--- src/rtl/ob_pkg.sv ---
// Shared order-book types.
// Table entries, uids and accumulated quantities.
package ob_pkg;

  typedef logic [7:0]  uid_t;
  typedef logic [15:0] price_t;
  typedef logic [15:0] quantity_t;
  typedef logic [23:0] accum_quantity_t;

  typedef struct packed {
    uid_t      uid;
    price_t    price;
    quantity_t quantity;
  } table_t;

endpackage

--- src/rtl/ob_mk_table_ctl.sv ---
// Command sequencer for one market-side order table.
// Turns INSERT/CANCEL/QRY/POP commands into table strobes and responses.
module ob_mk_table_ctl
  import ob_pkg::*;
#(
  parameter int N           = 16,
  parameter int QRY_TIMEOUT = 64
) (
  input  logic            clk,
  input  logic            rst,
  input  logic            cmd_vld,
  input  logic [1:0]      cmd_op,
  input  table_t          cmd_tbl,
  input  uid_t            cmd_uid,
  output logic            cmd_rdy,
  output logic            rsp_vld,
  input  logic            rsp_rdy,
  output logic [1:0]      rsp_status,
  output table_t          rsp_tbl,
  output accum_quantity_t rsp_qty,
  output logic            tbl_insert,
  output table_t          tbl_insert_tbl,
  output logic            tbl_cancel,
  output uid_t            tbl_cancel_uid,
  input  logic            tbl_cancel_hit_w,
  input  table_t          tbl_cancel_hit_tbl_w,
  output logic            tbl_head_pop,
  input  logic            tbl_head_vld_r,
  input  table_t          tbl_head_r,
  input  logic            tbl_full_w,
  input  logic            tbl_empty_w,
  output logic            tbl_qry_vld,
  input  logic            tbl_qry_rsp_vld_r,
  input  accum_quantity_t tbl_qry_rsp_qty_r
);

  localparam int CW = $clog2(QRY_TIMEOUT) + 1;

  localparam logic [1:0] OP_INS = 2'b00;
  localparam logic [1:0] OP_CAN = 2'b01;
  localparam logic [1:0] OP_QRY = 2'b10;
  localparam logic [1:0] OP_POP = 2'b11;

  localparam logic [1:0] ST_OK  = 2'b00;
  localparam logic [1:0] ST_REJ = 2'b01;
  localparam logic [1:0] ST_MIS = 2'b10;
  localparam logic [1:0] ST_TMO = 2'b11;

  if (N < 1 || QRY_TIMEOUT < 2) begin : g_param_chk
    $error("ob_mk_table_ctl: bad N or QRY_TIMEOUT");
  end

  typedef enum logic [1:0] {
    IDLE,
    EXEC,
    QWAIT,
    RSP
  } state_t;

  state_t        state;
  logic [1:0]    op_q;
  table_t        tbl_q;
  uid_t          uid_q;
  logic          full_q;
  logic          empty_q;
  logic [CW-1:0] cnt;
  logic          in_exec;
  logic          tmo_hit;
  logic          occ_unused;

  // Occupancy of the table is tracked for visibility only.
  assign occ_unused = empty_q;

  assign in_exec = (state == EXEC);
  assign tmo_hit = (cnt == CW'(QRY_TIMEOUT - 1));
  assign cmd_rdy = (state == IDLE) && !rst;

  assign tbl_insert     = in_exec && (op_q == OP_INS) && !full_q;
  assign tbl_cancel     = in_exec && (op_q == OP_CAN);
  assign tbl_head_pop   = in_exec && (op_q == OP_POP) && tbl_head_vld_r;
  assign tbl_qry_vld    = in_exec && (op_q == OP_QRY);
  assign tbl_insert_tbl = tbl_q;
  assign tbl_cancel_uid = uid_q;

  always_ff @(posedge clk or posedge rst) begin
    if (rst) begin
      state      <= IDLE;
      op_q       <= OP_INS;
      tbl_q      <= '0;
      uid_q      <= '0;
      full_q     <= 1'b0;
      empty_q    <= 1'b1;
      cnt        <= '0;
      rsp_vld    <= 1'b0;
      rsp_status <= ST_OK;
      rsp_tbl    <= '0;
      rsp_qty    <= '0;
    end else begin
      full_q  <= tbl_full_w;
      empty_q <= tbl_empty_w;
      unique case (state)
        IDLE: begin
          if (cmd_vld) begin
            op_q  <= cmd_op;
            tbl_q <= cmd_tbl;
            uid_q <= cmd_uid;
            state <= EXEC;
          end
        end
        EXEC: begin
          state      <= RSP;
          rsp_vld    <= 1'b1;
          rsp_status <= ST_OK;
          rsp_tbl    <= '0;
          rsp_qty    <= '0;
          unique case (1'b1)
            (op_q == OP_INS): begin
              if (full_q) rsp_status <= ST_REJ;
            end
            (op_q == OP_CAN): begin
              if (tbl_cancel_hit_w) rsp_tbl <= tbl_cancel_hit_tbl_w;
              else rsp_status <= ST_MIS;
            end
            (op_q == OP_POP): begin
              if (tbl_head_vld_r) rsp_tbl <= tbl_head_r;
              else rsp_status <= ST_REJ;
            end
            (op_q == OP_QRY): begin
              state   <= QWAIT;
              rsp_vld <= 1'b0;
              cnt     <= '0;
            end
          endcase
        end
        QWAIT: begin
          cnt <= cnt + CW'(1);
          if (tbl_qry_rsp_vld_r) begin
            rsp_qty    <= tbl_qry_rsp_qty_r;
            rsp_status <= ST_OK;
            rsp_vld    <= 1'b1;
            state      <= RSP;
          end else if (tmo_hit) begin
            rsp_qty    <= '0;
            rsp_status <= ST_TMO;
            rsp_vld    <= 1'b1;
            state      <= RSP;
          end
        end
        RSP: begin
          if (rsp_rdy) begin
            rsp_vld    <= 1'b0;
            rsp_status <= ST_OK;
            rsp_tbl    <= '0;
            rsp_qty    <= '0;
            state      <= IDLE;
          end
        end
        default: state <= IDLE;
      endcase
    end
  end

  a_one_strobe: assert property (@(posedge clk) disable iff (rst)
    $onehot0({tbl_insert, tbl_cancel, tbl_head_pop, tbl_qry_vld}));

endmodule

--- config.mk ---
export PLATFORM = asap7
export DESIGN_NAME = ob_mk_table_ctl
export DESIGN_NICKNAME = d
export VERILOG_FILES = /design/src/rtl/ob_pkg.sv /design/src/rtl/ob_mk_table_ctl.sv
export SDC_FILE = /design/constraint.sdc
export NUM_CORES = 1
export LEC_CHECK = 0
export BUFFER_PORTS_ARGS = -buffer_cell BUFx2_ASAP7_75t_R
export CORE_MARGIN = 1.5
export CORE_UTILIZATION = 45
export CORNER = BC
export DETAILED_ROUTE_END_ITERATION = 12
export PLACE_DENSITY = 0.76
export RECOVER_POWER = 25
export SETUP_SLACK_MARGIN = 50.0
export SYNTH_ARGS = -nofsm -noshare
export SYNTH_HDL_FRONTEND = slang
export SYNTH_SLANG_ARGS = --single-unit
--- constraint.sdc ---
# times in ps, capacitances in fF
create_clock -name clk -period 400 [get_ports clk]
set_input_delay 120 -clock clk [delete_from_list [all_inputs] [get_ports clk]]
set_output_delay 120 -clock clk [all_outputs]
set_load 2 [all_outputs]
--- asap7_excerpts/config.mk ---
# From asap7/config.mk (excerpt)
# A value set with ?= is a default, which the design's own settings replace.
export DONT_USE_CELLS          = *x1p*_ASAP7* *xp*_ASAP7*
export DONT_USE_CELLS          += SDF* ICG*
export IO_PLACER_H             ?= M4
export IO_PLACER_V             ?= M5
export MIN_ROUTING_LAYER       ?= M2
export MIN_CLK_ROUTING_LAYER   ?= M4
export MAX_ROUTING_LAYER       ?= M7
--- asap7_excerpts/tech.lef ---
# From asap7/lef/asap7_tech_1x_201209.lef (excerpt)
LAYER M2
  TYPE ROUTING ;
  DIRECTION HORIZONTAL ;
  WIDTH 0.018 ;
  PITCH 0.045 0.036 ;
END M2
LAYER M3
  TYPE ROUTING ;
  DIRECTION VERTICAL ;
  PITCH 0.036 ;
  WIDTH 0.018 ;
END M3
LAYER M4
  TYPE ROUTING ;
  DIRECTION HORIZONTAL ;
  PITCH 0.048 ;
  WIDTH 0.024 ;
END M4
LAYER M5
  TYPE ROUTING ;
  DIRECTION VERTICAL ;
  PITCH 0.048 ;
  WIDTH 0.024 ;
END M5
LAYER M6
  TYPE ROUTING ;
  DIRECTION HORIZONTAL ;
  PITCH 0.064 ;
  WIDTH 0.032 ;
END M6
LAYER M7
  TYPE ROUTING ;
  DIRECTION VERTICAL ;
  PITCH 0.064 ;
  WIDTH 0.032 ;
  TYPE ROUTING ;
  DIRECTION VERTICAL ;
END M7
# From asap7/lef/asap7sc7p5t_28_R_1x_220121a.lef (excerpt)
SITE asap7sc7p5t
  CLASS CORE ;
  SIZE 0.054 BY 0.270 ;
END asap7sc7p5t
--- asap7_excerpts/setRC.tcl ---
# From asap7/setRC.tcl (excerpt)
# kohm/um and fF/um, for estimates until the routed wires are extracted.
set_layer_rc -layer M2 -resistance 4.62311E-02 -capacitance 1.84542E-01
set_layer_rc -layer M3 -resistance 3.63251E-02 -capacitance 1.53955E-01
set_layer_rc -layer M4 -resistance 2.03083E-02 -capacitance 1.89434E-01
set_layer_rc -layer M5 -resistance 1.93005E-02 -capacitance 1.71593E-01
set_layer_rc -layer M6 -resistance 1.18619E-02 -capacitance 1.76146E-01
set_layer_rc -layer M7 -resistance 1.25311E-02 -capacitance 1.47030E-01
set_wire_rc -signal -resistance 3.23151E-02 -capacitance 1.73323E-01
set_wire_rc -clock -resistance 5.13971E-02 -capacitance 1.44549E-01
--- asap7_excerpts/cells.lib ---
/* An excerpt, not the whole library; the values are those that the flow read. Cells: for some kinds
   of gate, the type with the most instances after synthesis of run 1. Some cells of the worst setup
   path after layout of run 1 are included. Some of that path's arcs have their delay table, in
   full. Units and nominal conditions, the same in each file, are given once. Other cells,
   attributes and tables are omitted. */
/* asap7/lib/NLDM/asap7sc7p5t_INVBUF_RVT_FF_nldm_220122.lib.gz */
library (asap7sc7p5t_INVBUF_RVT_FF_nldm_211120) {
  delay_model : table_lookup;
  capacitive_load_unit (1,ff);
  leakage_power_unit : "1pW";
  time_unit : "1ps";
  voltage_unit : "1V";
  nom_temperature : 0;
  nom_voltage : 0.77;
  operating_conditions (PVT_0P77V_0C) {
    process : 1;
    temperature : 0;
    voltage : 0.77;
  }
  lu_table_template (delay_template_7x7_x1) {
    variable_1 : input_net_transition;
    variable_2 : total_output_net_capacitance;
  }
  cell (BUFx2_ASAP7_75t_R) {
    area : 0.0729;
    pin (Y) {
      direction : output;
      function : "A";
      timing () {
        related_pin : "A";
        timing_sense : positive_unate;
        timing_type : combinational;
        cell_rise (delay_template_7x7_x1) {
          index_1 ("5, 10, 20, 40, 80, 160, 320");
          index_2 ("1.44, 2.88, 5.76, 11.52, 23.04, 46.08, 92.16");
          values ( \
            "12.833, 15.1458, 19.2469, 27.0069, 42.2618, 72.6543, 133.354", \
            "14.375, 16.6819, 20.7855, 28.5441, 43.7948, 74.1835, 134.892", \
            "17.1077, 19.4002, 23.4934, 31.2509, 46.5124, 76.8973, 137.61", \
            "20.8177, 23.184, 27.2907, 35.1222, 50.3904, 80.7705, 141.482", \
            "25.6039, 28.1015, 32.3042, 40.0777, 55.4388, 85.8452, 146.558", \
            "31.6728, 34.398, 38.8072, 46.5747, 61.8341, 92.0182, 152.527", \
            "38.4882, 41.6179, 46.4592, 54.3858, 69.8277, 100.137, 160.306" \
          );
        }
      }
    }
    pin (A) {
      direction : input;
      capacitance : 0.577042;
    }
  }
  cell (INVx1_ASAP7_75t_R) {
    area : 0.04374;
    leakage_power () {
      value : 32.6162;
    }
    pin (Y) {
      direction : output;
      function : "!A";
    }
    pin (A) {
      direction : input;
      capacitance : 0.683716;
    }
  }
}
/* asap7/lib/NLDM/asap7sc7p5t_OA_RVT_FF_nldm_211120.lib.gz */
library (asap7sc7p5t_OA_RVT_FF_nldm_211120) {
  cell (OA21x2_ASAP7_75t_R) {
    area : 0.10206;
    leakage_power () {
      value : 118.393;
    }
    pin (Y) {
      direction : output;
      function : "(A1 * B) + (A2 * B)";
    }
    pin (A1) {
      direction : input;
      capacitance : 0.618357;
    }
    pin (A2) {
      direction : input;
      capacitance : 0.64849;
    }
    pin (B) {
      direction : input;
      capacitance : 0.636321;
    }
  }
}
/* asap7/lib/NLDM/asap7sc7p5t_SIMPLE_RVT_FF_nldm_211120.lib.gz */
library (asap7sc7p5t_SIMPLE_RVT_FF_nldm_250407) {
  lu_table_template (delay_template_7x7) {
    variable_1 : input_net_transition;
    variable_2 : total_output_net_capacitance;
  }
  cell (AND2x2_ASAP7_75t_R) {
    area : 0.08748;
    pin (Y) {
      direction : output;
      function : "(A * B)";
      timing () {
        related_pin : "A";
        timing_sense : positive_unate;
        timing_type : combinational;
        cell_rise (delay_template_7x7) {
          index_1 ("5, 10, 20, 40, 80, 160, 320");
          index_2 ("1.44, 2.88, 5.76, 11.52, 23.04, 46.08, 92.16");
          values ( \
            "14.6598, 17.17, 21.5001, 29.4075, 44.7369, 75.1888, 135.979", \
            "15.6383, 18.1461, 22.4705, 30.3905, 45.7243, 76.1816, 136.974", \
            "17.3846, 19.9057, 24.2429, 32.1739, 47.51, 77.9639, 138.773", \
            "19.8962, 22.4671, 26.8813, 34.9042, 50.2666, 80.7151, 141.524", \
            "23.2849, 25.939, 30.4172, 38.4643, 53.8928, 84.4278, 145.21", \
            "27.1954, 30.0272, 34.6335, 42.7842, 58.2199, 88.7112, 149.591", \
            "30.6448, 33.8535, 38.8418, 47.1981, 62.8445, 93.355, 154.276" \
          );
        }
      }
    }
    pin (A) {
      direction : input;
      capacitance : 0.565527;
    }
    pin (B) {
      direction : input;
      capacitance : 0.577011;
    }
  }
}
/* asap7/lib/NLDM/asap7sc7p5t_SEQ_RVT_FF_nldm_220123.lib */
library (asap7sc7p5t_SEQ_RVT_FF_nldm_220123) {
  cell (DFFASRHQNx1_ASAP7_75t_R) {
    area : 0.37908;
    leakage_power () {
      value : 190.671;
    }
    pin (QN) {
      direction : output;
      function : "IQN";
    }
    pin (CLK) {
      direction : input;
      capacitance : 0.503152;
    }
    pin (D) {
      direction : input;
      capacitance : 0.623429;
    }
    pin (RESETN) {
      direction : input;
      capacitance : 0.802909;
    }
    pin (SETN) {
      direction : input;
      capacitance : 1.16446;
    }
    ff (IQN,IQNN) {
      clear : "!SETN";
      clocked_on : "CLK";
      next_state : "!D";
      preset : "!RESETN";
    }
  }
}
Use of the excerpt's cells after synthesis of run 1

Cells by type:

| cell                          | number | total area (µm²) |
|---|---|---|
| INVx1                         | 128    | 5.599 |
| DFFASRHQNx1                   | 127    | 48.143 |
| OA21x2                        | 55     | 5.613 |
| BUFx2                         | 28     | 2.041 |
| AND2x2                        | 4      | 0.350 |
| types not in the excerpt (25) | 169    | 19.960 |
| all cells                     | 511    | 81.706 |

Slew, load and delay along the final worst setup path of run 1

Extracted parasitics: loads include the wires, and delays are computed at the effective capacitance, not at the whole load.

Kind: reg-to-output
Launch clock arrival: 61.9 ps

Arc by arc:

| cell        | timing arc | transitions  | input wire delay (ps) | input transition (ps) | load (fF) | cell delay (ps) | output arrival (ps) |
|---|---|---|---|---|---|---|---|
| DFFASRHQNx1 | CLK to QN  | rise to fall | 0.0                   | 11.9                  | 8.58      | 65.8            | 127.7 |
| INVx1       | A to Y     | fall to rise | 0.3                   | 56.3                  | 3.45      | 26.4            | 154.4 |
| AND2x2      | A to Y     | rise to rise | 0.2                   | 34.0                  | 3.15      | 21.9            | 176.5 |
| AND4x1      | D to Y     | rise to rise | 0.5                   | 14.2                  | 1.34      | 25.0            | 202.0 |
| BUFx2       | A to Y     | rise to rise | 0.1                   | 14.5                  | 2.91      | 17.6            | 219.7 |

Arrival time: 220.5 ps
Required time: 280.0 ps
Slack: 59.5 ps

==> reports/qor.txt, run 1 <==
Setup TNS - 0 ps
Largest net degree at the start of global routing - 53
Comb pwr share - 41.7%
Worst setup EP type - output port
Vias in the first global route - 5930
Mapped Avg Cell Area - 0.1599 um2
Worst IR Drop VDD - 0.005285 V
Sw Share - 34.53%
Compound-Gate Fraction of Synth Area - 21.31%
Final antenna diode count - 0
DR vias - 6549
Vias per cell - 6.389
Num CTS Buffers - 17
Nets - 1077
Arr. time, crit path - 220 ps
Max-slew violations - 53
Die width - 16.47 um
Critical path buffers and inverters - 2
Hold Path Class - register to register
Top_reg_cell synth - DFFASRHQNx1
Synthesis warning total - 1
Fillers - 968
Hold-fix buffers at CTS - 0
Post-DR wirelength/cell - 2.049 um
Post-Route WL - 2100 um
Cells on Worst Hold Path - 1
RSZ-0062 raised after global routing - false
Clock share of power - 22.6%
Iteration count of the initial detailed-routing pass - 4
CTS clock-pin slew for the worst setup and hold paths - 12 ps
Fin crit share - 85.11%
Post-synth top area share - 58.92%
Static Leak - 54.59 nW
Crit-path max FO - 9
Clk buf depth - 2
Clock sinks - 127
Worst-Margin Slew - 328.5 ps
Synth top area cells - DFFASRHQNx1 59%, AO222x2 8.6%, OA21x2 6.9%
Worst Slack Setup Final - 59.54 ps
Crit path required time - 280 ps
First-pass GRT wire length - 3074 um
Failing checks - capacitance limit, slew limit
Non-filler cells, final - 1025
Max-Cap Viols - 1
Final Hold Fails - 0
Largest area contributor in the netlist - DFFASRHQNx1
Syn Inst Count - 511
Crit-path slowest cell - DFFASRHQNx1
Cell variety after synth - 30
Die span in y - 16.47 um
Gr ovfl total - 0
Layout cell share with drive strength beyond 1 - 46.82%
Top-count cell post-synth - INVx1
Die area - 271.4 um2
Final ANT Viol Nets - 0
Simple-gate portion of the synthesized area - 9.422%
Startpoint Class - register
Core Util, Final - 64.15%
Residual DRC - 0
Pre-CTS setup slack - 105.6 ps
H-tree levels - 4
Initial DRC Count - 170
FF+latch count, synth - 127
Min Hold Slack - 40.11 ps
CP top delay family - flip-flops
XOR/XNOR Fraction of Synth Area - 0.1963%
Min Tclk post-route - 340.5 ps
Adder-cell area share of the yosys netlist - 0%
Number of top-level pins - 283
Internal - 1.549 mW
Largest family of logic cells by synthesized area - compound AO/OA/AOI/OAI gates
Core Box Area - 177.9 um2
Status - complete, but fails checks
DP Cell Count - 990
Max incr delay on CP - 66 ps
DP HPWL - 1611 um
Critical Path Stages - 4
R2R cell count - 4
Sequential-to-total area share from yosys stat - 58.92%
Tot GR Track Use - 9.007%
Ys async rst share - 100.0%
Max Fclk - 2.937 GHz
Placer Congestion - 0.5728
Skew-Pair Late Insertion Delay - 62 ps
Initial Utilization - 45.93%
Sequential share of power - 35.7%
Synthesis-to-layout area growth - 39.67%
Final setup fails - 0
Post-Syn Area - 81.71 um2
Input/output buffers - 281
Crit path cell chain - INVx1 -> AND2x2 -> AND4x1 -> BUFx2
Slew HR - -2.643%
Power Density - 20730 nW/um2
Clock Skew - 4.487 ps
Synth top cells by count - 128 x INVx1, 127 x DFFASRHQNx1, 55 x NAND2x1, 55 x OA21x2, 40 x AO222x2
Clock Root Buffer - BUFx4
Num rows - 49
CTS tree - done
Psw - 0.8168 mW
CP Class - register to output port
timing repair:
action / in CTS / in global routing
setup buffers: 0 / 3
endpoints found under the hold margin: 0 / 0
endpoints found under the setup margin: 1 / 1
resized for setup: 1 / 0
worst reg2reg max path, stage by stage, from the launching register on:
cell	delay, ps
DFFASRHQNx1	66
NAND2x1	32
OR2x2	53
BUFx6f	43
OA21x2	62
worst paths after layout:
check                                    from                  to  slack [ps]
min in group asynchronous                 rst  tbl_insert_tbl[20]         139
worst min register to register  rsp_status[1]       rsp_status[1]          40
max in group asynchronous                 rst         rsp_tbl[22]          94
worst max register to register       state[0]   tbl_insert_tbl[5]         129
worst min-delay path            rsp_status[1]       rsp_status[1]          40
worst max-delay path                 state[0]        tbl_head_pop          60
kinds of logic after synthesis:
group,after synthesis
other,1
AND/OR/NAND/NOR,85
flip-flops,127
XOR/XNOR,1
buffers and inverters,161
AO/OA/AOI/OAI,136
placed cells by master (no fill, tap or decap), types with 4 or more instances in the layout:
cell	Yosys	routed
INVx1	128	127
OA21x2	55	55
INVx4	0	4
OR3x1	6	6
AO222x2	40	40
BUFx3	2	7
NAND2x1	55	55
TIEHIx1	1	127
AO32x1	25	25
BUFx2	28	283
AO21x1	6	6
BUFx10	0	16
DFFASRHQNx1	127	127
AND3x1	5	5
AND2x2	4	4
flip-flops by register name, summed over array words and instances (netlist names):
| signal | cells |
|---|---|
| full_q | 1 |
| rsp_qty | 24 |
| tbl_cancel_uid | 8 |
| cnt | 7 |
| tbl_insert_tbl | 40 |
| rsp_vld | 1 |
| rsp_tbl | 40 |
| rsp_status | 2 |
| state | 2 |
| op_q | 2 |
area by class of cell:
cell class	count	area [um2]	area share (%)
flip-flops and latches	127	48.14	42.19
multi-input cells	222	25.27	22.14
repair buffers	291	21.39	18.74
inverters	128	5.613	4.919
tie cells	127	5.555	4.868
clock buffers	22	4.418	3.871
well taps	98	2.858	2.504
clock inverters	10	0.8748	0.7666
per-stage QoR:
step           total power [mW]  area [um2]
2_1_floorplan             1.550       87.23
6_report                  2.366       114.1
3_3_place_gp              1.829       108.7
3_5_place_dp              1.837       108.7
5_1_grt                   2.446       114.1
4_1_cts                   2.372       114.0
power by group through the flow:
stage	Clock, mW	Combinational, mW	Sequential, mW
floorplan	0	0.719	0.831
global placement	0	0.977	0.853
detailed placement	0	0.983	0.854
CTS	0.540	0.986	0.846
global route	0.555	1.04	0.855
finish	0.534	0.987	0.845
layer usage:
| metal | GRT usage [%] | up-vias | wire length, um |
|---|---|---|---|
| M4 | 5.538 | 148 | 350 |
| M7 | 0 | - | 0 |
| M2 | 20.05 | 3422 | 714 |
| M1 | - | 2404 | - |
| M3 | 14.68 | 575 | 838 |
| M6 | 0 | 0 | 0 |
| M5 | 4.974 | 0 | 197 |
No activity file was read; power rests on OpenSTA's default activity.
==> run 2, diff against run 1 <==
CTS_BUF_LIST = BUFx4_ASAP7_75t_R BUFx8_ASAP7_75t_R   (was unset)
==> reports/qor.txt, run 2 (synthesis results as in run 1) <==
Failing checks - capacitance limit, slew limit
Max Fclk - 2.983 GHz (+1.6%)
Sequential share of power - 37.4% (+1.7 points)
Worst setup EP type - output port
Worst-Margin Slew - 328.6 ps (+0.1474 ps)
Final Power - 2.258 mW (-4.5%)
Power Density - 19960 nW/um2 (-3.7%)
Sw Share - 35.71% (+1.2 points)
Final antenna diode count - 0 (unchanged)
Post-Route WL - 2097 um (-0.14%)
Max incr delay on CP - 66 ps (about the same)
Crit-path max FO - 9 (unchanged)
Hold Path Class - register to register
Initial DRC Count - 141 (-17%)
Most frequent cells in the layout - 283 x BUFx2, 127 x INVx1, 127 x DFFASRHQNx1, 127 x TIEHIx1
Num rows - 49 (unchanged)
Layout cell share with drive strength beyond 1 - 46.82% (unchanged)
Startpoint Class - register
Placer Congestion - 0.5728 (unchanged)
Post-DR wirelength/cell - 2.046 um (-0.14%)
Crit path required time - 280 ps (about the same)
First-pass GRT wire length - 3071 um (about the same)
Max-slew violations - 53 (unchanged)
Fillers - 977 (+0.93%)
Number of top-level pins - 283 (unchanged)
Arr. time, crit path - 215 ps (-5 ps)
DR vias - 6553 (+0.061%)
Clock share of power - 18.9% (-3.7 points)
Internal - 1.452 mW (-6.3%)
Status - complete, but fails checks
Psw - 0.8065 mW (-1.3%)
Crit-path slowest cell - DFFASRHQNx1
Worst IR Drop VDD - 0.005309 V (+0.45%)
RSZ-0062 raised after global routing - false
Residual DRC - 0 (unchanged)
CTS clock-pin slew for the worst setup and hold paths - 12 ps (about the same)
CP top delay family - flip-flops
Clock sinks - 127 (unchanged)
Final ANT Viol Nets - 0 (unchanged)
Comb pwr share - 43.7% (+2.0 points)
Core Box Area - 177.9 um2 (unchanged)
Die span in y - 16.47 um (unchanged)
M3 WL post-DR - 833 um (-0.60%)
Area taken by multi-input logic gates - 25.27 um2 (unchanged)
Nets - 1077 (unchanged)
DP HPWL - 1611 um (unchanged)
Vias in the first global route - 5934 (+0.067%)
Fin crit share - 83.81% (-1.3 points)
Critical path buffers and inverters - 2 (unchanged)
Iteration count of the initial detailed-routing pass - 3 (-1)
Crit path cell chain - INVx1 -> AND2x2 -> AND4x1 -> BUFx2
Input/output buffers - 281 (unchanged)
Final Hold Fails - 0 (unchanged)
Vias per cell - 6.393 (about the same)
Gr ovfl total - 0 (unchanged)
Slew HR - -2.689% (-0.046 points)
Final setup fails - 0 (unchanged)
H-tree levels - 4 (unchanged)
Num CTS Buffers - 17 (unchanged)
Max-Cap Viols - 1 (unchanged)
Largest net degree at the start of global routing - 53 (unchanged)
Sequential Area - 48.14 um2 (unchanged)
Routed M4 length - 364 um (+4.0%)
M2 WL - 701 um (-1.8%)
Static Leak - 53.31 nW (-2.3%)
Clock Root Buffer - BUFx4
Skew-Pair Late Insertion Delay - 57 ps (-5 ps)
Clk buf depth - 2 (unchanged)
Die area - 271.4 um2 (unchanged)
Initial Utilization - 45.93% (unchanged)
Min Tclk post-route - 335.2 ps (-5.223 ps)
CTS tree - done
Setup TNS - 0 ps (unchanged)
Hold-fix buffers at CTS - 0 (unchanged)
Tot GR Track Use - 8.994% (-0.013 points)
Clock Skew - 3.610 ps (-0.8774 ps)
Die width - 16.47 um (unchanged)
Synthesis-to-layout area growth - 38.45%
CP Class - register to output port
Commonest non-fill, non-tap cell in the layout - BUFx2
==> run 2: cell types whose count changed in the layout (fill, tap and decap cells not counted) <==
cell and delta:
BUFx10 -16, BUFx12 -3, BUFx8 +16, INVx2 +3
==> run 2: stage by stage <==
step	util, %	instances	setup slack, ps	area, um2	hold WS [ps]
5_1_grt	63.59	1025	54.22	113.1	42.00
4_1_cts	63.51	1022	56.55	113.0	40.51
3_5_place_dp	61.09	990	105.6	108.7	40.30
6_report	63.59	1025	64.77	113.1	40.12
2_1_floorplan	-	637	108.8	87.23	37.07
3_3_place_gp	61.09	990	105.4	108.7	39.50
==> run 2: power by group through the flow <==
stage	clock (mW)	sequential (mW)	combinational (mW)
6_report	0.427	0.844	0.987
5_1_grt	0.448	0.854	1.04
4_1_cts	0.434	0.846	0.986
3_5_place_dp	0	0.854	0.983
3_3_place_gp	0	0.853	0.977
2_1_floorplan	0	0.831	0.719
==> run 2: what timing repair did <==
action / CTS / global route
setup endpoints to repair: 1 / 1
gates resized for setup: 1 / 0
setup buffers: 0 / 3
endpoints found under the hold margin: 0 / 0
==> run 2: area by class of cell <==
| type | instances | area share [%] |
|---|---|---|
| sequential | 127 | 42.56 |
| clock inverter | 13 | 0.9280 |
| tie | 127 | 4.910 |
| tap | 98 | 2.526 |
| inverter | 128 | 4.962 |
| clock buffer | 19 | 2.874 |
| timing repair buffer | 291 | 18.91 |
| multi-input combinational | 222 | 22.34 |
==> run 2: path summary, 6_finish.rpt <==
| check | startpoint | endpoint | slack (ps) | cells past startpoint |
|---|---|---|---|---|
| min in group asynchronous | rst | tbl_insert_tbl[20] | 144 | 2 |
| hold reg to reg | rsp_status[1] | rsp_status[1] | 40 | 1 |
| hold / removal | rsp_status[1] | rsp_status[1] | 40 | 1 |
| setup / recovery | state[0] | tbl_head_pop | 65 | 4 |
| max in group asynchronous | rst | rsp_tbl[22] | 89 | 3 |
| setup reg to reg | state[0] | tbl_insert_tbl[9] | 132 | 4 |
==> run 2: per-layer routing <==
metal  GRT usage (%)  part of all wire, %  vias to the layer above
M1                 -                    -                     2404
M2             20.12                   33                     3430
M3             14.64                   40                      574
M4             5.436                   17                      145
M5             4.974                  9.4                        0
M6                 0                    0                        0
M7                 0                    0                        -
==> run 3, diff against run 2 <==
clock period = 345 ps   (was 400 ps; I/O delays follow)
==> reports/qor.txt, run 3 (synthesis results as in run 1) <==
Status - complete, but fails checks
Failing checks - capacitance limit, slew limit
Worst-Margin Slew - 334.6 ps (+6.038 ps)
Tot GR Track Use - 9.095% (+0.10 points)
Worst reg2reg startpoint - state[1]
CP top delay family - flip-flops
Crit path required time - 242 ps (-39 ps)
Hold Path Class - register to register
Initial Utilization - 45.93% (unchanged)
DR vias - 6521 (-0.49%)
Nets - 1085 (+0.74%)
H-tree levels - 4 (unchanged)
Input/output buffers - 281 (unchanged)
Crit-path slowest cell - DFFASRHQNx1
Clock sinks - 127 (unchanged)
Worst IR Drop VDD - 0.005278 V (-0.57%)
Crit-path max FO - 7 (-2)
Final antenna diode count - 0 (unchanged)
Clk buf depth - 2 (unchanged)
Vias in the first global route - 5882 (-0.88%)
Critical path buffers and inverters - 3 (+1)
Cells on Worst Hold Path - 1 (unchanged)
Final Hold Fails - 0 (unchanged)
Setup TNS - 0 ps (unchanged)
Worst setup EP type - output port
First-pass GRT wire length - 3116 um (+1.5%)
Max-slew violations - 52 (-1.9%)
Max-Cap Viols - 1 (unchanged)
Arr. time, crit path - 191 ps (-24 ps)
Residual DRC - 0 (unchanged)
R2r setup slk - 105 ps (-27 ps)
Sw Share - 34.48% (-1.2 points)
Layout cell share with drive strength beyond 1 - 47.48% (+0.66 points)
Final ANT Viol Nets - 0 (unchanged)
Largest net degree at the start of global routing - 52 (-1.9%)
Placer Congestion - 0.5761 (+0.58%)
Static Leak - 54.46 nW (+2.2%)
Startpoint Class - register
Core Box Area - 177.9 um2 (unchanged)
Iteration count of the initial detailed-routing pass - 3 (unchanged)
Vias per cell - 6.325 (-1.1%)
Slew HR - -4.576% (-1.9 points)
Power Density - 23170 nW/um2 (+16%)
Num rows - 49 (unchanged)
DP HPWL - 1597 um (-0.86%)
Non-filler cells, final - 1031 (+0.59%)
Clock Skew - 3.271 ps (-0.3386 ps)
Comb pwr share - 44.4% (+0.7 points)
Crit path cell chain - INVx2 -> OR4x1 -> INVx2 -> BUFx6f
Internal - 1.732 mW (+19%)
Max incr delay on CP - 48 ps (-18 ps)
Final Power - 2.644 mW (+17%)
Final setup fails - 0 (unchanged)
Clock share of power - 18.9% (about the same)
Reg2reg end - tbl_cancel_uid[5]
Max Fclk - 3.397 GHz
Clock Root Buffer - BUFx4
Min Tclk post-route - 294.4 ps
Fin crit share - 85.33%
Most common cell on crit path - INVx2
Gr ovfl total - 0 (unchanged)
Synthesis-to-layout area growth - 39.65%
DP Cell Count - 993 (+0.30%)
Most frequent cells in the layout - 284 x BUFx2, 127 x DFFASRHQNx1, 127 x TIEHIx1, 124 x INVx1
R2R cell count - 7 (+3)
Fillers - 1029 (+5.3%)
Sequential share of power - 36.7% (-0.7 points)
Hold EP - rsp_status[1]
CTS tree - done
Commonest non-fill, non-tap cell in the layout - BUFx2
Number of top-level pins - 283 (unchanged)
Hold path startpoint - rsp_status[1]
Skew-Pair Late Insertion Delay - 56 ps (about the same)
CTS clock-pin slew for the worst setup and hold paths - 11 ps (about the same)
Die span in y - 16.47 um (unchanged)
RSZ-0062 raised after global routing - true
Post-Route WL - 2098 um (about the same)
Initial DRC Count - 293 (+110%)
CP Class - register to output port
Hold-fix buffers at CTS - 0 (unchanged)
Post-DR wirelength/cell - 2.035 um (-0.53%)
Die width - 16.47 um (unchanged)
Num CTS Buffers - 17 (unchanged)
Die area - 271.4 um2 (unchanged)
Psw - 0.9117 mW (+13%)
## run 3: cell count changes in the layout (fill, tap and decap cells not counted), sizes merged
cell  previous run  this run
BUF            310       323
INV            141       134
## run 3: power groups by stage
stage / logic (mW) / registers (mW) / clock network, mW
2_1_floorplan: 0.834 / 0.963 / 0
3_3_place_gp: 1.14 / 0.989 / 0
3_5_place_dp: 1.15 / 0.989 / 0
4_1_cts: 1.16 / 0.972 / 0.506
5_1_grt: 1.23 / 0.983 / 0.523
6_report: 1.17 / 0.970 / 0.499
## run 3: area by class of cell
cell class	instances	area (um2)	share of cell area, %
Clock inverter	6	0.4082	0.3578
Inverter	128	5.657	4.958
Timing Repair Buffer	299	22.31	19.55
Tie cell	127	5.555	4.868
Clock buffer	24	3.907	3.424
Sequential cell	127	48.14	42.19
Multi-Input combinational cell	222	25.27	22.14
Tap cell	98	2.858	2.504
## run 3: worst max path at each step
stage	from	slack [ps]	endpoint	cells after the start
after global routing	op_q[0]	41	tbl_qry_vld	4
after detailed placement	state[1]	68	tbl_qry_vld	4
after floorplan	tbl_head_vld_r	87	tbl_head_pop	2
final	op_q[0]	51	tbl_qry_vld	4
after global placement	state[1]	69	tbl_qry_vld	4
after CTS	op_q[0]	29	tbl_qry_vld	4
## run 3: layer usage
| layer | wire (um) | up-vias | GRT usage (%) | part of all wire (%) |
|---|---|---|---|---|
| M4 | 356 | 150 | 5.861 | 17 |
| M5 | 197 | 0 | 5.020 | 9.4 |
| M3 | 839 | 504 | 14.95 | 40 |
| M7 | 0 | - | 0 | 0 |
| M1 | - | 2418 | - | - |
| M6 | 0 | 0 | 0 | 0 |
| M2 | 704 | 3449 | 19.86 | 34 |
## run 3: through the flow
step | setup slack (ps) | instance area [um2] | hold WS [ps] | utilization (%)
after global placement | 69.12 | 109.1 | 38.45 | 61.33
after CTS | 28.91 | 113.6 | 39.08 | 63.86
final | 50.62 | 114.1 | 39.09 | 64.14
after floorplan | 86.80 | 87.23 | 37.07 | -
after global routing | 41.30 | 114.1 | 41.58 | 64.14
after detailed placement | 68.08 | 109.1 | 38.84 | 61.33
## run 3: repair_timing
action / CTS / global route
gates resized for setup: 1 / 6
setup endpoints to repair: 4 / 2
pin swaps: 0 / 1
setup buffers: 2 / 6
